**src/rtl/jtag_tap_pkg.sv**
```systemverilog
// Shared types and constants for the JTAG TAP model: state encoding, IR width,
// opcode defaults, IDCODE default and the Capture-IR constant.
package jtag_tap_pkg;

    localparam int          TAP_IR_LEN     = 6;
    localparam logic [31:0] TAP_IDCODE_VAL = 32'h0362D093;

    localparam logic [TAP_IR_LEN-1:0] OP_USER1  = 6'h02;
    localparam logic [TAP_IR_LEN-1:0] OP_USER2  = 6'h03;
    localparam logic [TAP_IR_LEN-1:0] OP_USER3  = 6'h22;
    localparam logic [TAP_IR_LEN-1:0] OP_USER4  = 6'h23;
    localparam logic [TAP_IR_LEN-1:0] OP_IDCODE = 6'h09;
    localparam logic [TAP_IR_LEN-1:0] OP_BYPASS = 6'h3F;

    // The two LSBs 01 are what Shift-IR presents first, as 1149.1 requires.
    localparam logic [TAP_IR_LEN-1:0] IR_CAPTURE = 6'b000001;

    // Conventional 1149.1 debug encodings, so a state dump reads like a datasheet.
    typedef enum logic [3:0] {
        ST_EXIT2_DR   = 4'h0,
        ST_EXIT1_DR   = 4'h1,
        ST_SHIFT_DR   = 4'h2,
        ST_PAUSE_DR   = 4'h3,
        ST_SELECT_IR  = 4'h4,
        ST_UPDATE_DR  = 4'h5,
        ST_CAPTURE_DR = 4'h6,
        ST_SELECT_DR  = 4'h7,
        ST_EXIT2_IR   = 4'h8,
        ST_EXIT1_IR   = 4'h9,
        ST_SHIFT_IR   = 4'hA,
        ST_PAUSE_IR   = 4'hB,
        ST_RTI        = 4'hC,
        ST_UPDATE_IR  = 4'hD,
        ST_CAPTURE_IR = 4'hE,
        ST_TLR        = 4'hF
    } tap_state_e;

endpackage

```
**src/rtl/jtag_tap_fsm.sv**
```systemverilog
// 16-state 1149.1 TAP controller: state register, TMS next-state logic and
// one-hot style state decodes used by the IR/DR datapath.
module jtag_tap_fsm
    import jtag_tap_pkg::*;
(
    input  logic       i_clk,
    input  logic       i_rst,
    input  logic       i_tms,
    output tap_state_e o_state,
    output logic       o_enter_tlr,
    output logic       o_tlr,
    output logic       o_rti,
    output logic       o_capture_dr,
    output logic       o_shift_dr,
    output logic       o_update_dr,
    output logic       o_capture_ir,
    output logic       o_shift_ir,
    output logic       o_update_ir
);

    tap_state_e r_state;
    tap_state_e w_next;

    always_ff @(posedge i_clk) begin
        if (i_rst) r_state <= ST_TLR;
        else       r_state <= w_next;
    end

    always_comb begin
        w_next = r_state;
        unique case (r_state)
            ST_TLR:        w_next = i_tms ? ST_TLR       : ST_RTI;
            ST_RTI:        w_next = i_tms ? ST_SELECT_DR : ST_RTI;
            ST_SELECT_DR:  w_next = i_tms ? ST_SELECT_IR : ST_CAPTURE_DR;
            ST_CAPTURE_DR: w_next = i_tms ? ST_EXIT1_DR  : ST_SHIFT_DR;
            ST_SHIFT_DR:   w_next = i_tms ? ST_EXIT1_DR  : ST_SHIFT_DR;
            ST_EXIT1_DR:   w_next = i_tms ? ST_UPDATE_DR : ST_PAUSE_DR;
            ST_PAUSE_DR:   w_next = i_tms ? ST_EXIT2_DR  : ST_PAUSE_DR;
            ST_EXIT2_DR:   w_next = i_tms ? ST_UPDATE_DR : ST_SHIFT_DR;
            ST_UPDATE_DR:  w_next = i_tms ? ST_SELECT_DR : ST_RTI;
            ST_SELECT_IR:  w_next = i_tms ? ST_TLR       : ST_CAPTURE_IR;
            ST_CAPTURE_IR: w_next = i_tms ? ST_EXIT1_IR  : ST_SHIFT_IR;
            ST_SHIFT_IR:   w_next = i_tms ? ST_EXIT1_IR  : ST_SHIFT_IR;
            ST_EXIT1_IR:   w_next = i_tms ? ST_UPDATE_IR : ST_PAUSE_IR;
            ST_PAUSE_IR:   w_next = i_tms ? ST_EXIT2_IR  : ST_PAUSE_IR;
            ST_EXIT2_IR:   w_next = i_tms ? ST_UPDATE_IR : ST_SHIFT_IR;
            ST_UPDATE_IR:  w_next = i_tms ? ST_SELECT_DR : ST_RTI;
            default:       w_next = ST_TLR;
        endcase
    end

    // Reset overrides the decodes so strobes are quiet even before the first edge.
    assign o_state      = r_state;
    assign o_enter_tlr  = !i_rst && (w_next == ST_TLR);
    assign o_tlr        = i_rst || (r_state == ST_TLR);
    assign o_rti        = !i_rst && (r_state == ST_RTI);
    assign o_capture_dr = !i_rst && (r_state == ST_CAPTURE_DR);
    assign o_shift_dr   = !i_rst && (r_state == ST_SHIFT_DR);
    assign o_update_dr  = !i_rst && (r_state == ST_UPDATE_DR);
    assign o_capture_ir = !i_rst && (r_state == ST_CAPTURE_IR);
    assign o_shift_ir   = !i_rst && (r_state == ST_SHIFT_IR);
    assign o_update_ir  = !i_rst && (r_state == ST_UPDATE_IR);

endmodule

```
**config.mk**
```make
export PLATFORM = ihp-sg13g2
export DESIGN_NAME = jtag_tap_fsm
export DESIGN_NICKNAME = d
export VERILOG_FILES = /design/src/rtl/jtag_tap_pkg.sv /design/src/rtl/jtag_tap_fsm.sv
export SDC_FILE = /design/constraint.sdc
export NUM_CORES = 1
export LEC_CHECK = 0
export BUFFER_PORTS_ARGS = -buffer_cell sg13g2_buf_4
export CAP_MARGIN = 20
export CORE_AREA = 24 24 87 90
export DETAILED_ROUTE_END_ITERATION = 7
export DIE_AREA = 0 0 111 114
export PLACE_DENSITY = 0.39
export SLEW_MARGIN = 20
export SYNTH_ARGS = -nofsm -noshare
export SYNTH_HDL_FRONTEND = slang
export SYNTH_SLANG_ARGS = --single-unit
```
**constraint.sdc**
```tcl
create_clock -name i_clk -period 1.2 [get_ports i_clk]
set_clock_uncertainty 0.15 [all_clocks]
set_input_delay 0.36 -clock i_clk [delete_from_list [all_inputs] [get_ports i_clk]]
set_output_delay 0.36 -clock i_clk [all_outputs]
set_load 0.005 [all_outputs]
```
**ihp-sg13g2_excerpts/config.mk**
```make
# Excerpt of ihp-sg13g2/config.mk
# A value set with ?= is a default, which the design's own settings replace.
export DONT_USE_CELLS += \
sg13g2_lgcp_1 \
sg13g2_sighold \
sg13g2_slgcp_1 \
sg13g2_dfrbp_2
export IO_PLACER_V ?= Metal2
export IO_PLACER_H ?= Metal3
export MIN_ROUTING_LAYER    ?= Metal2
export MAX_ROUTING_LAYER    ?= Metal5
```
**ihp-sg13g2_excerpts/tech.lef**
```lef
# Excerpt of ihp-sg13g2/lef/sg13g2_tech.lef
LAYER Metal1
  TYPE ROUTING ;
  DIRECTION HORIZONTAL ;
  PITCH 0.42 ;
  WIDTH 0.16 ;
END Metal1
LAYER Metal2
  TYPE ROUTING ;
  DIRECTION VERTICAL ;
  PITCH 0.48 ;
  WIDTH 0.20 ;
END Metal2
LAYER Metal3
  TYPE ROUTING ;
  DIRECTION HORIZONTAL ;
  PITCH 0.42 ;
  WIDTH 0.20 ;
END Metal3
LAYER Metal4
  TYPE ROUTING ;
  DIRECTION VERTICAL ;
  PITCH 0.48 ;
  WIDTH 0.20 ;
END Metal4
LAYER Metal5
  TYPE ROUTING ;
  DIRECTION HORIZONTAL ;
  PITCH 0.42 ;
  WIDTH 0.20 ;
END Metal5
# Excerpt of ihp-sg13g2/lef/sg13g2_stdcell.lef
SITE CoreSite
  CLASS CORE ;
  SIZE 0.48 BY 3.78 ;
END CoreSite
```
**ihp-sg13g2_excerpts/setRC.tcl**
```tcl
# Excerpt of ihp-sg13g2/setRC.tcl
# Resistance in kohm and capacitance in pF, per um of wire. Final timing uses extracted values instead.
set_layer_rc -layer Metal2 -resistance 2.53519E-03 -capacitance 1.69121E-04
set_layer_rc -layer Metal3 -resistance 1.54329E-03 -capacitance 1.82832E-04
set_layer_rc -layer Metal4 -resistance 6.31424E-04 -capacitance 1.66454E-04
set_layer_rc -layer Metal5 -resistance 6.84051E-04 -capacitance 8.57431E-05
set_wire_rc -signal -resistance 2.07259E-03 -capacitance 1.73072E-04
set_wire_rc -clock -resistance 2.48603E-03 -capacitance 1.44812E-04
```
**ihp-sg13g2_excerpts/cells.lib**
```liberty
/* Excerpt of the cell library that the flow read, with its values unchanged. Cells: for some kinds
   of gate, the type with the most instances after synthesis. It also covers part of the worst setup
   path after synthesis. Delay tables are given for some arcs of that path, cut to the rows and
   columns near its slews and loads. Further tables are examples, with their first few index points
   only. Everything else is left out. */
/* ihp-sg13g2/lib/sg13g2_stdcell_typ_1p20V_25C.lib */
library (sg13g2_stdcell_typ_1p20V_25C) {
  delay_model : table_lookup;
  capacitive_load_unit (1,pf);
  leakage_power_unit : "1pW";
  time_unit : "1ns";
  voltage_unit : "1V";
  nom_temperature : 25;
  nom_voltage : 1.2;
  operating_conditions (sg13g2_stdcell_typ_1p20V_25C) {
    process : 1;
    temperature : 25;
    voltage : 1.2;
  }
  power_lut_template (POWER_7x7ds1) {
    variable_1 : input_transition_time;
    variable_2 : total_output_net_capacitance;
  }
  lu_table_template (TIMING_DELAY_7x7ds1) {
    variable_1 : input_net_transition;
    variable_2 : total_output_net_capacitance;
  }
  power_lut_template (passive_POWER_7x1ds1) {
    variable_1 : input_transition_time;
  }
  cell (sg13g2_buf_8) {
    area : 23.5872;
    pin (X) {
      direction : "output";
      function : "A";
      max_capacitance : 2.4;
      timing () {
        related_pin : "A";
        timing_sense : positive_unate;
        timing_type : combinational;
        cell_fall (TIMING_DELAY_7x7ds1) {
          index_1 ("0.0186, 0.0966");
          index_2 ("0.001, 0.1872");
          values ( \
            "0.0630408, 0.128584", \
            "0.100198, 0.166951" \
          );
        }
      }
    }
    pin (A) {
      direction : "input";
      capacitance : 0.00856578;
    }
  }
  cell (sg13g2_dfrbpq_1) {
    area : 48.9888;
    cell_leakage_power : 510.516;
    pin (Q) {
      direction : "output";
      function : "IQ";
      max_capacitance : 0.3;
    }
    pin (CLK) {
      direction : "input";
      capacitance : 0.00276968;
      internal_power () {
        rise_power (passive_POWER_7x1ds1) {
          index_1 ("0.0186, 0.0966");
          values ( \
            "0.0110468, 0.0106605" \
          );
        }
      }
    }
    pin (D) {
      direction : "input";
      capacitance : 0.00141962;
    }
    pin (RESET_B) {
      direction : "input";
      capacitance : 0.00508666;
    }
    ff (IQ,IQN) {
      clear : "RESET_B'";
      clocked_on : "CLK";
      next_state : "D";
    }
  }
  cell (sg13g2_mux2_1) {
    area : 18.144;
    cell_leakage_power : 246.339;
    pin (X) {
      direction : "output";
      function : "(!S*A0)+(S*A1)";
      max_capacitance : 0.3;
      internal_power () {
        related_pin : "S";
        rise_power (POWER_7x7ds1) {
          index_1 ("0.0186, 0.0966, 0.174");
          index_2 ("0.001, 0.0234, 0.039");
          values ( \
            "0.00907677, 0.00945737, 0.00948487", \
            "0.00898543, 0.00934673, 0.00940513", \
            "0.00895423, 0.00924473, 0.00930633" \
          );
        }
      }
    }
    pin (A0) {
      direction : "input";
      capacitance : 0.00278055;
    }
    pin (A1) {
      direction : "input";
      capacitance : 0.00288461;
    }
    pin (S) {
      direction : "input";
      capacitance : 0.00505031;
    }
  }
  cell (sg13g2_nand2b_1) {
    area : 9.072;
    cell_leakage_power : 128.618;
    pin (Y) {
      direction : "output";
      function : "!(!A_N*B)";
      max_capacitance : 0.3;
      timing () {
        related_pin : "A_N";
        timing_sense : positive_unate;
        timing_type : combinational;
        cell_fall (TIMING_DELAY_7x7ds1) {
          index_1 ("0.0186, 0.0966");
          index_2 ("0.001, 0.0234");
          values ( \
            "0.0626503, 0.158686", \
            "0.0948581, 0.191487" \
          );
        }
      }
    }
    pin (A_N) {
      direction : "input";
      capacitance : 0.00224218;
    }
    pin (B) {
      direction : "input";
      capacitance : 0.00302537;
    }
  }
  cell (sg13g2_nor3_1) {
    area : 9.072;
    cell_leakage_power : 95.0841;
    pin (Y) {
      direction : "output";
      function : "!(A+B+C)";
      max_capacitance : 0.3;
      timing () {
        related_pin : "B";
        timing_sense : negative_unate;
        timing_type : combinational;
        cell_rise (TIMING_DELAY_7x7ds1) {
          index_1 ("0.0186, 0.0966");
          index_2 ("0.001, 0.0234");
          values ( \
            "0.0713288, 0.270165", \
            "0.0964829, 0.298894" \
          );
        }
      }
    }
    pin (A) {
      direction : "input";
      capacitance : 0.00301098;
    }
    pin (B) {
      direction : "input";
      capacitance : 0.00302226;
    }
    pin (C) {
      direction : "input";
      capacitance : 0.00289876;
    }
  }
  cell (sg13g2_or2_1) {
    area : 9.072;
    cell_leakage_power : 114.895;
    pin (X) {
      direction : "output";
      function : "(A+B)";
      max_capacitance : 0.3;
    }
    pin (A) {
      direction : "input";
      capacitance : 0.00246875;
    }
    pin (B) {
      direction : "input";
      capacitance : 0.00229712;
    }
  }
}
```
After elaboration in Yosys (flattened, before gate mapping)
Index checks and enable logic that the tools add are counted.
- register bits after elaboration: 4
- output and inout bits: 13
- logic and storage cells: 44
- reduce and logical (&&, ||, !) cells: 14
- equal/unequal tests: 16
- multiplexer cells: 13
- operators with widths (cell ; count):
    $pmux 4 s12 ; 1
    $eq 4x4->1 const B ; 9
    $eq 4x3->1 const B ; 4
    $mux 2 ; 6
    $mux 3 ; 4
    $eq 4x2->1 const B ; 2
    $logic_and 1x1->1 ; 8
    $eq 4x1->1 const B ; 1
    $logic_not 4->1 ; 1
    $mux 4 ; 1
    $reduce_or 2->1 ; 2
    $reduce_or 3->1 ; 1
    $logic_not 1->1 ; 1
    $logic_or 1x1->1 ; 1
    $mux 1 ; 1

Longest topological paths before layout
- depth in word-level cells: 5
- depth in mapped cells: 4
- depth with buffers taken out: 3

Least setup slack after synthesis
Ideal clock, no wire load.
- path type: input to output
- start: input port i_rst
- end: output port o_capture_dr
- arrival time: 664 ps
- path buffers: 1
- cell stages on the path: 3
- data required time: 690 ps
- path slack: 26 ps
- path through: buf_8 -> nand2b_1 -> nor3_1
- word-level cells in the longest chain between the ends: 2
- ends and longest elaborated chain (item ; RTL line ; text):
    start: declaration ; jtag_tap_fsm.sv:7 ; input logic i_rst,
    $logic_not 1->1 ; jtag_tap_fsm.sv:57 ; assign o_capture_dr = !i_rst && (r_state == ST_CAPTURE_DR);
    $logic_and 1x1->1 ; jtag_tap_fsm.sv:57 ;
    end: declaration ; jtag_tap_fsm.sv:13 ; output logic o_capture_dr,
No other way between the ends.

Final worst setup path
- start: input port i_rst
- end: output port o_update_dr
- word-level cells in the longest chain between the ends: 2
- ends and longest elaborated chain (item ; RTL line ; text):
    $logic_not 1->1 ; jtag_tap_fsm.sv:59 ; assign o_update_dr = !i_rst && (r_state == ST_UPDATE_DR);
    $logic_and 1x1->1 ; jtag_tap_fsm.sv:59 ;
    end: declaration ; jtag_tap_fsm.sv:15 ; output logic o_update_dr,
No other way between the ends.

The excerpt's cells in the synthesized netlist
- instances and area (cell type ; count ; total area (µm²)):
    dfrbpq_1 ; 4 ; 196.0
    nand2b_1 ; 4 ; 36.3
    nor3_1 ; 4 ; 36.3
    mux2_1 ; 3 ; 54.4
    or2_1 ; 3 ; 27.2
    buf_8 ; 2 ; 47.2
    other types (16) ; 25 ; 321.1
    all cells ; 45 ; 718.5

Worst setup path after synthesis, arc by arc
Ideal clock, no wire load.
- path type: input to output
- arrival at the input port: 0.3600 ns
- arcs (cell type ; arc ; edges ; input transition (ns) ; load capacitance (pF) ; cell delay (ns)):
    buf_8 ; A->X ; fall->fall ; 0.0000 ; 0.0269 ; 0.0633
    nand2b_1 ; A_N->Y ; fall->fall ; 0.0250 ; 0.0115 ; 0.1102
    nor3_1 ; B->Y ; fall->rise ; 0.0913 ; 0.0050 ; 0.1309
- arrival time: 0.6643 ns
- data required time: 0.6900 ns
- path slack: 0.0257 ns

==> qor.csv <==
metric,value,unit
status,"complete, but fails checks",
failing checks,setup timing,
post-synthesis simple-gate area fraction,33.3,%
num tapcells,0,
Worst Setup SP,i_rst,
leading area contributor after synthesis,dfrbpq_1,
die width,111,µm
Tot Pwr,474,µW
H-Tree Depth,1,
mux share of post-synthesis cell area,7.58,%
worst skew pair latency,140,ps
setup TNS,-704,ps
Die ar.,12700,µm²
final std cells w/o fill,81,
CTS root buffer,buf_2,
cell family contributing the most delay on the critical path,buffers and inverters,
crit path launch type,input port,
die height,114,µm
Worst-Margin Slew,114,ps
row cnt,16,
placed insts,74,
initial antenna violation count,0,
vias in the first global route,455,
WP data required,690,ps
CTS Buf Count,3,
detailed-route via count,409,
max-fanout violation count,0,
max-cap viol count,0,
post-DP HPWL,1500,µm
antenna cells,0,
"Cell Area, Synth",719,µm²
Mapped Cells,45,
DRC,0,
fin area,1140,µm²
NumNets Final,86,
Synth top area share,27.3,%
drt total wl,1820,µm
Leakage,173,nW
final setup violation count,9,
sequential share of the synthesized area,27.3,%
XOR/XNOR share of the synthesized area,0,%
cell-internal power,350,µW
CP max stage delay,110,ps
drt first pass iters,3,
Layout area overhead,59.3,%
Total Routing Usage GR,2.26,%
ratio of final minimum period to clock period,110,%
post-DR vias/cell,5.05,
Reg power frac,44.0,%
Comb pwr share,38.3,%
max reg flops,4,
final setup margin,-115,ps
"Hold Vio Cnt, Final",0,
Hold Path Class,reg -> reg,
Crit-path slowest cell,nand2b_2,
Tmin final,1310,ps
drt initial violations,14,
remaining antenna violation count,0,
Cell variety after synth,22,
fmax,0.761,GHz
first-pass GRT wire length,2980,µm
clock share of power,17.7,%
Max VDD drop,2.68,mV
Sink Count,4,
pin count of the biggest net entering global routing,7,
wire per inst,22.5,µm
largest family of logic cells by synthesized area,simple AND/OR/NAND/NOR gates,
NetSw,124,µW
Clock Tree Buf Depth,2,
crit-path cells,buf_16 -> nand2b_2 -> buf_1 -> nor3_2 -> buf_4,
Crit. End Element,output pin,
min-delay src,o_state[1]$_SDFF_PP1_,
grt ovf,0,
Worst-path clk slew,30,ps
core area,3800,µm²
relative slew slack,95.4,%
critical path type,in -> out,
Initial Util,18.9,%
RSZ-0062 raised after global routing,true,
GPL Wtd Cong,0.472,
WP data arrival,800,ps
Max Slew Vio Count,0,
Power Density,414,nW/µm²
Synth Register Bits,4,
PortBufs,15,
Net Sw Frac,26.1,%
CTS tree,done,
Reg2Reg Launch Point,o_state[2]$_SDFF_PP1_,
IO Count,16,
share of cells above drive strength 1,53.1,%
Worst R2R Setup Slack,210,ps
worst path buffer plus inverter count,3,
Fin Hold WS,292,ps
ranking of synthesized cells by area,"dfrbpq_1 27%, buf_16 13%, mux2_1 7.6%",
Yosys Warn Count,1,
Worst Path Max Fanout,4,
Compound-Gate Fraction of Synth Area,9.34,%
Mean Syn Cell Area,16.0,µm²
placed instance area,953,µm²
-- path summary, 6_finish.rpt --
check                          endpoint  depth (start not counted)
setup reg to reg  o_state[3]$_SDFF_PP1_                          4
setup / recovery            o_update_dr                          5
hold / removal    o_state[1]$_SDFF_PP1_                          2
hold reg to reg   o_state[1]$_SDFF_PP1_                          2
-- logic make-up after synthesis --
kind of cell / count (synthesis)
buf+inv: 7
compound gates: 6
simple gates: 24
mux: 3
other cells: 1
flops: 4
-- area by class of cell --
class	count	area [µm²]
inverter	3	16.3
tie	4	29.0
timing repair buffer	34	443
clock buffer	3	27.2
multi-input combinational	33	426
fill	270	2660
sequential	4	203
-- Yosys cell counts --
| library cell | n |
|---|---|
| a21o_1 | 2 |
| a21oi_1 | 1 |
| a21oi_2 | 1 |
| buf_16 | 2 |
| buf_8 | 2 |
| dfrbpq_1 | 4 |
| inv_1 | 3 |
| mux2_1 | 3 |
| nand2_1 | 1 |
| nand2_2 | 2 |
| nand2b_1 | 4 |
| nand2b_2 | 1 |
| nand3_1 | 1 |
| nand4_1 | 1 |
| nor2_1 | 2 |
| nor2b_2 | 1 |
| nor3_1 | 4 |
| nor3_2 | 1 |
| nor4_1 | 3 |
| o21ai_1 | 2 |
| or2_1 | 3 |
| tiehi | 1 |
-- power groups by stage --
stage | clock (mW) | sequential, mW | combinational, mW
after CTS | 0.0865 | 0.207 | 0.177
after global routing | 0.0993 | 0.211 | 0.201
after global placement | 0 | 0.205 | 0.152
final | 0.0837 | 0.208 | 0.182
after detailed placement | 0 | 0.205 | 0.152
after floorplan | 0 | 0.201 | 0.108
-- tightest hold or removal path, cell delays in order, from the launching register on --
cell and delay, ps:
dfrbpq_2 220, a21oi_2 70, mux2_1 120
-- timing repair --
action                                  CTS  global route
resized for setup                        12             6
setup buffers                             4             2
endpoints found under the setup margin    9            10
pin swaps                                 1             2
hold buffers                              0             0
-- placed cells by master (no fill, tap or decap) --
cell | Yosys | layout
a21o_1 | 2 | 2
a21oi_1 | 1 | 1
a21oi_2 | 1 | 1
buf_1 | 0 | 12
buf_16 | 2 | 1
buf_2 | 0 | 7
buf_4 | 0 | 14
buf_8 | 2 | 3
dfrbpq_2 | 0 | 4
inv_1 | 3 | 3
mux2_1 | 3 | 3
nand2_1 | 1 | 1
nand2_2 | 2 | 2
nand2b_1 | 4 | 2
nand2b_2 | 1 | 3
nand3_1 | 1 | 1
nand4_1 | 1 | 1
nor2_1 | 2 | 2
nor2b_2 | 1 | 1
nor3_1 | 4 | 1
nor3_2 | 1 | 4
nor4_2 | 0 | 3
o21ai_1 | 2 | 2
or2_1 | 3 | 3
tiehi | 1 | 4
-- per-layer routing --
layer / track usage (%) / vias to the layer above / wire [µm]
Metal5: 0 / - / 0
Metal4: 0 / 0 / 1
Metal3: 3.89 / 2 / 900
Metal2: 5.32 / 183 / 918
Metal1: - / 224 / -
-- metrics by stage --
step           worst slack [ps]  util [%]
2_1_floorplan              25.7         -
3_3_place_gp               -129      25.0
3_5_place_dp               -128      25.0
4_1_cts                    -119      29.2
5_1_grt                    -155      30.1
6_report                   -115      30.1
Note: power is estimated with default switching activity, not from simulation.
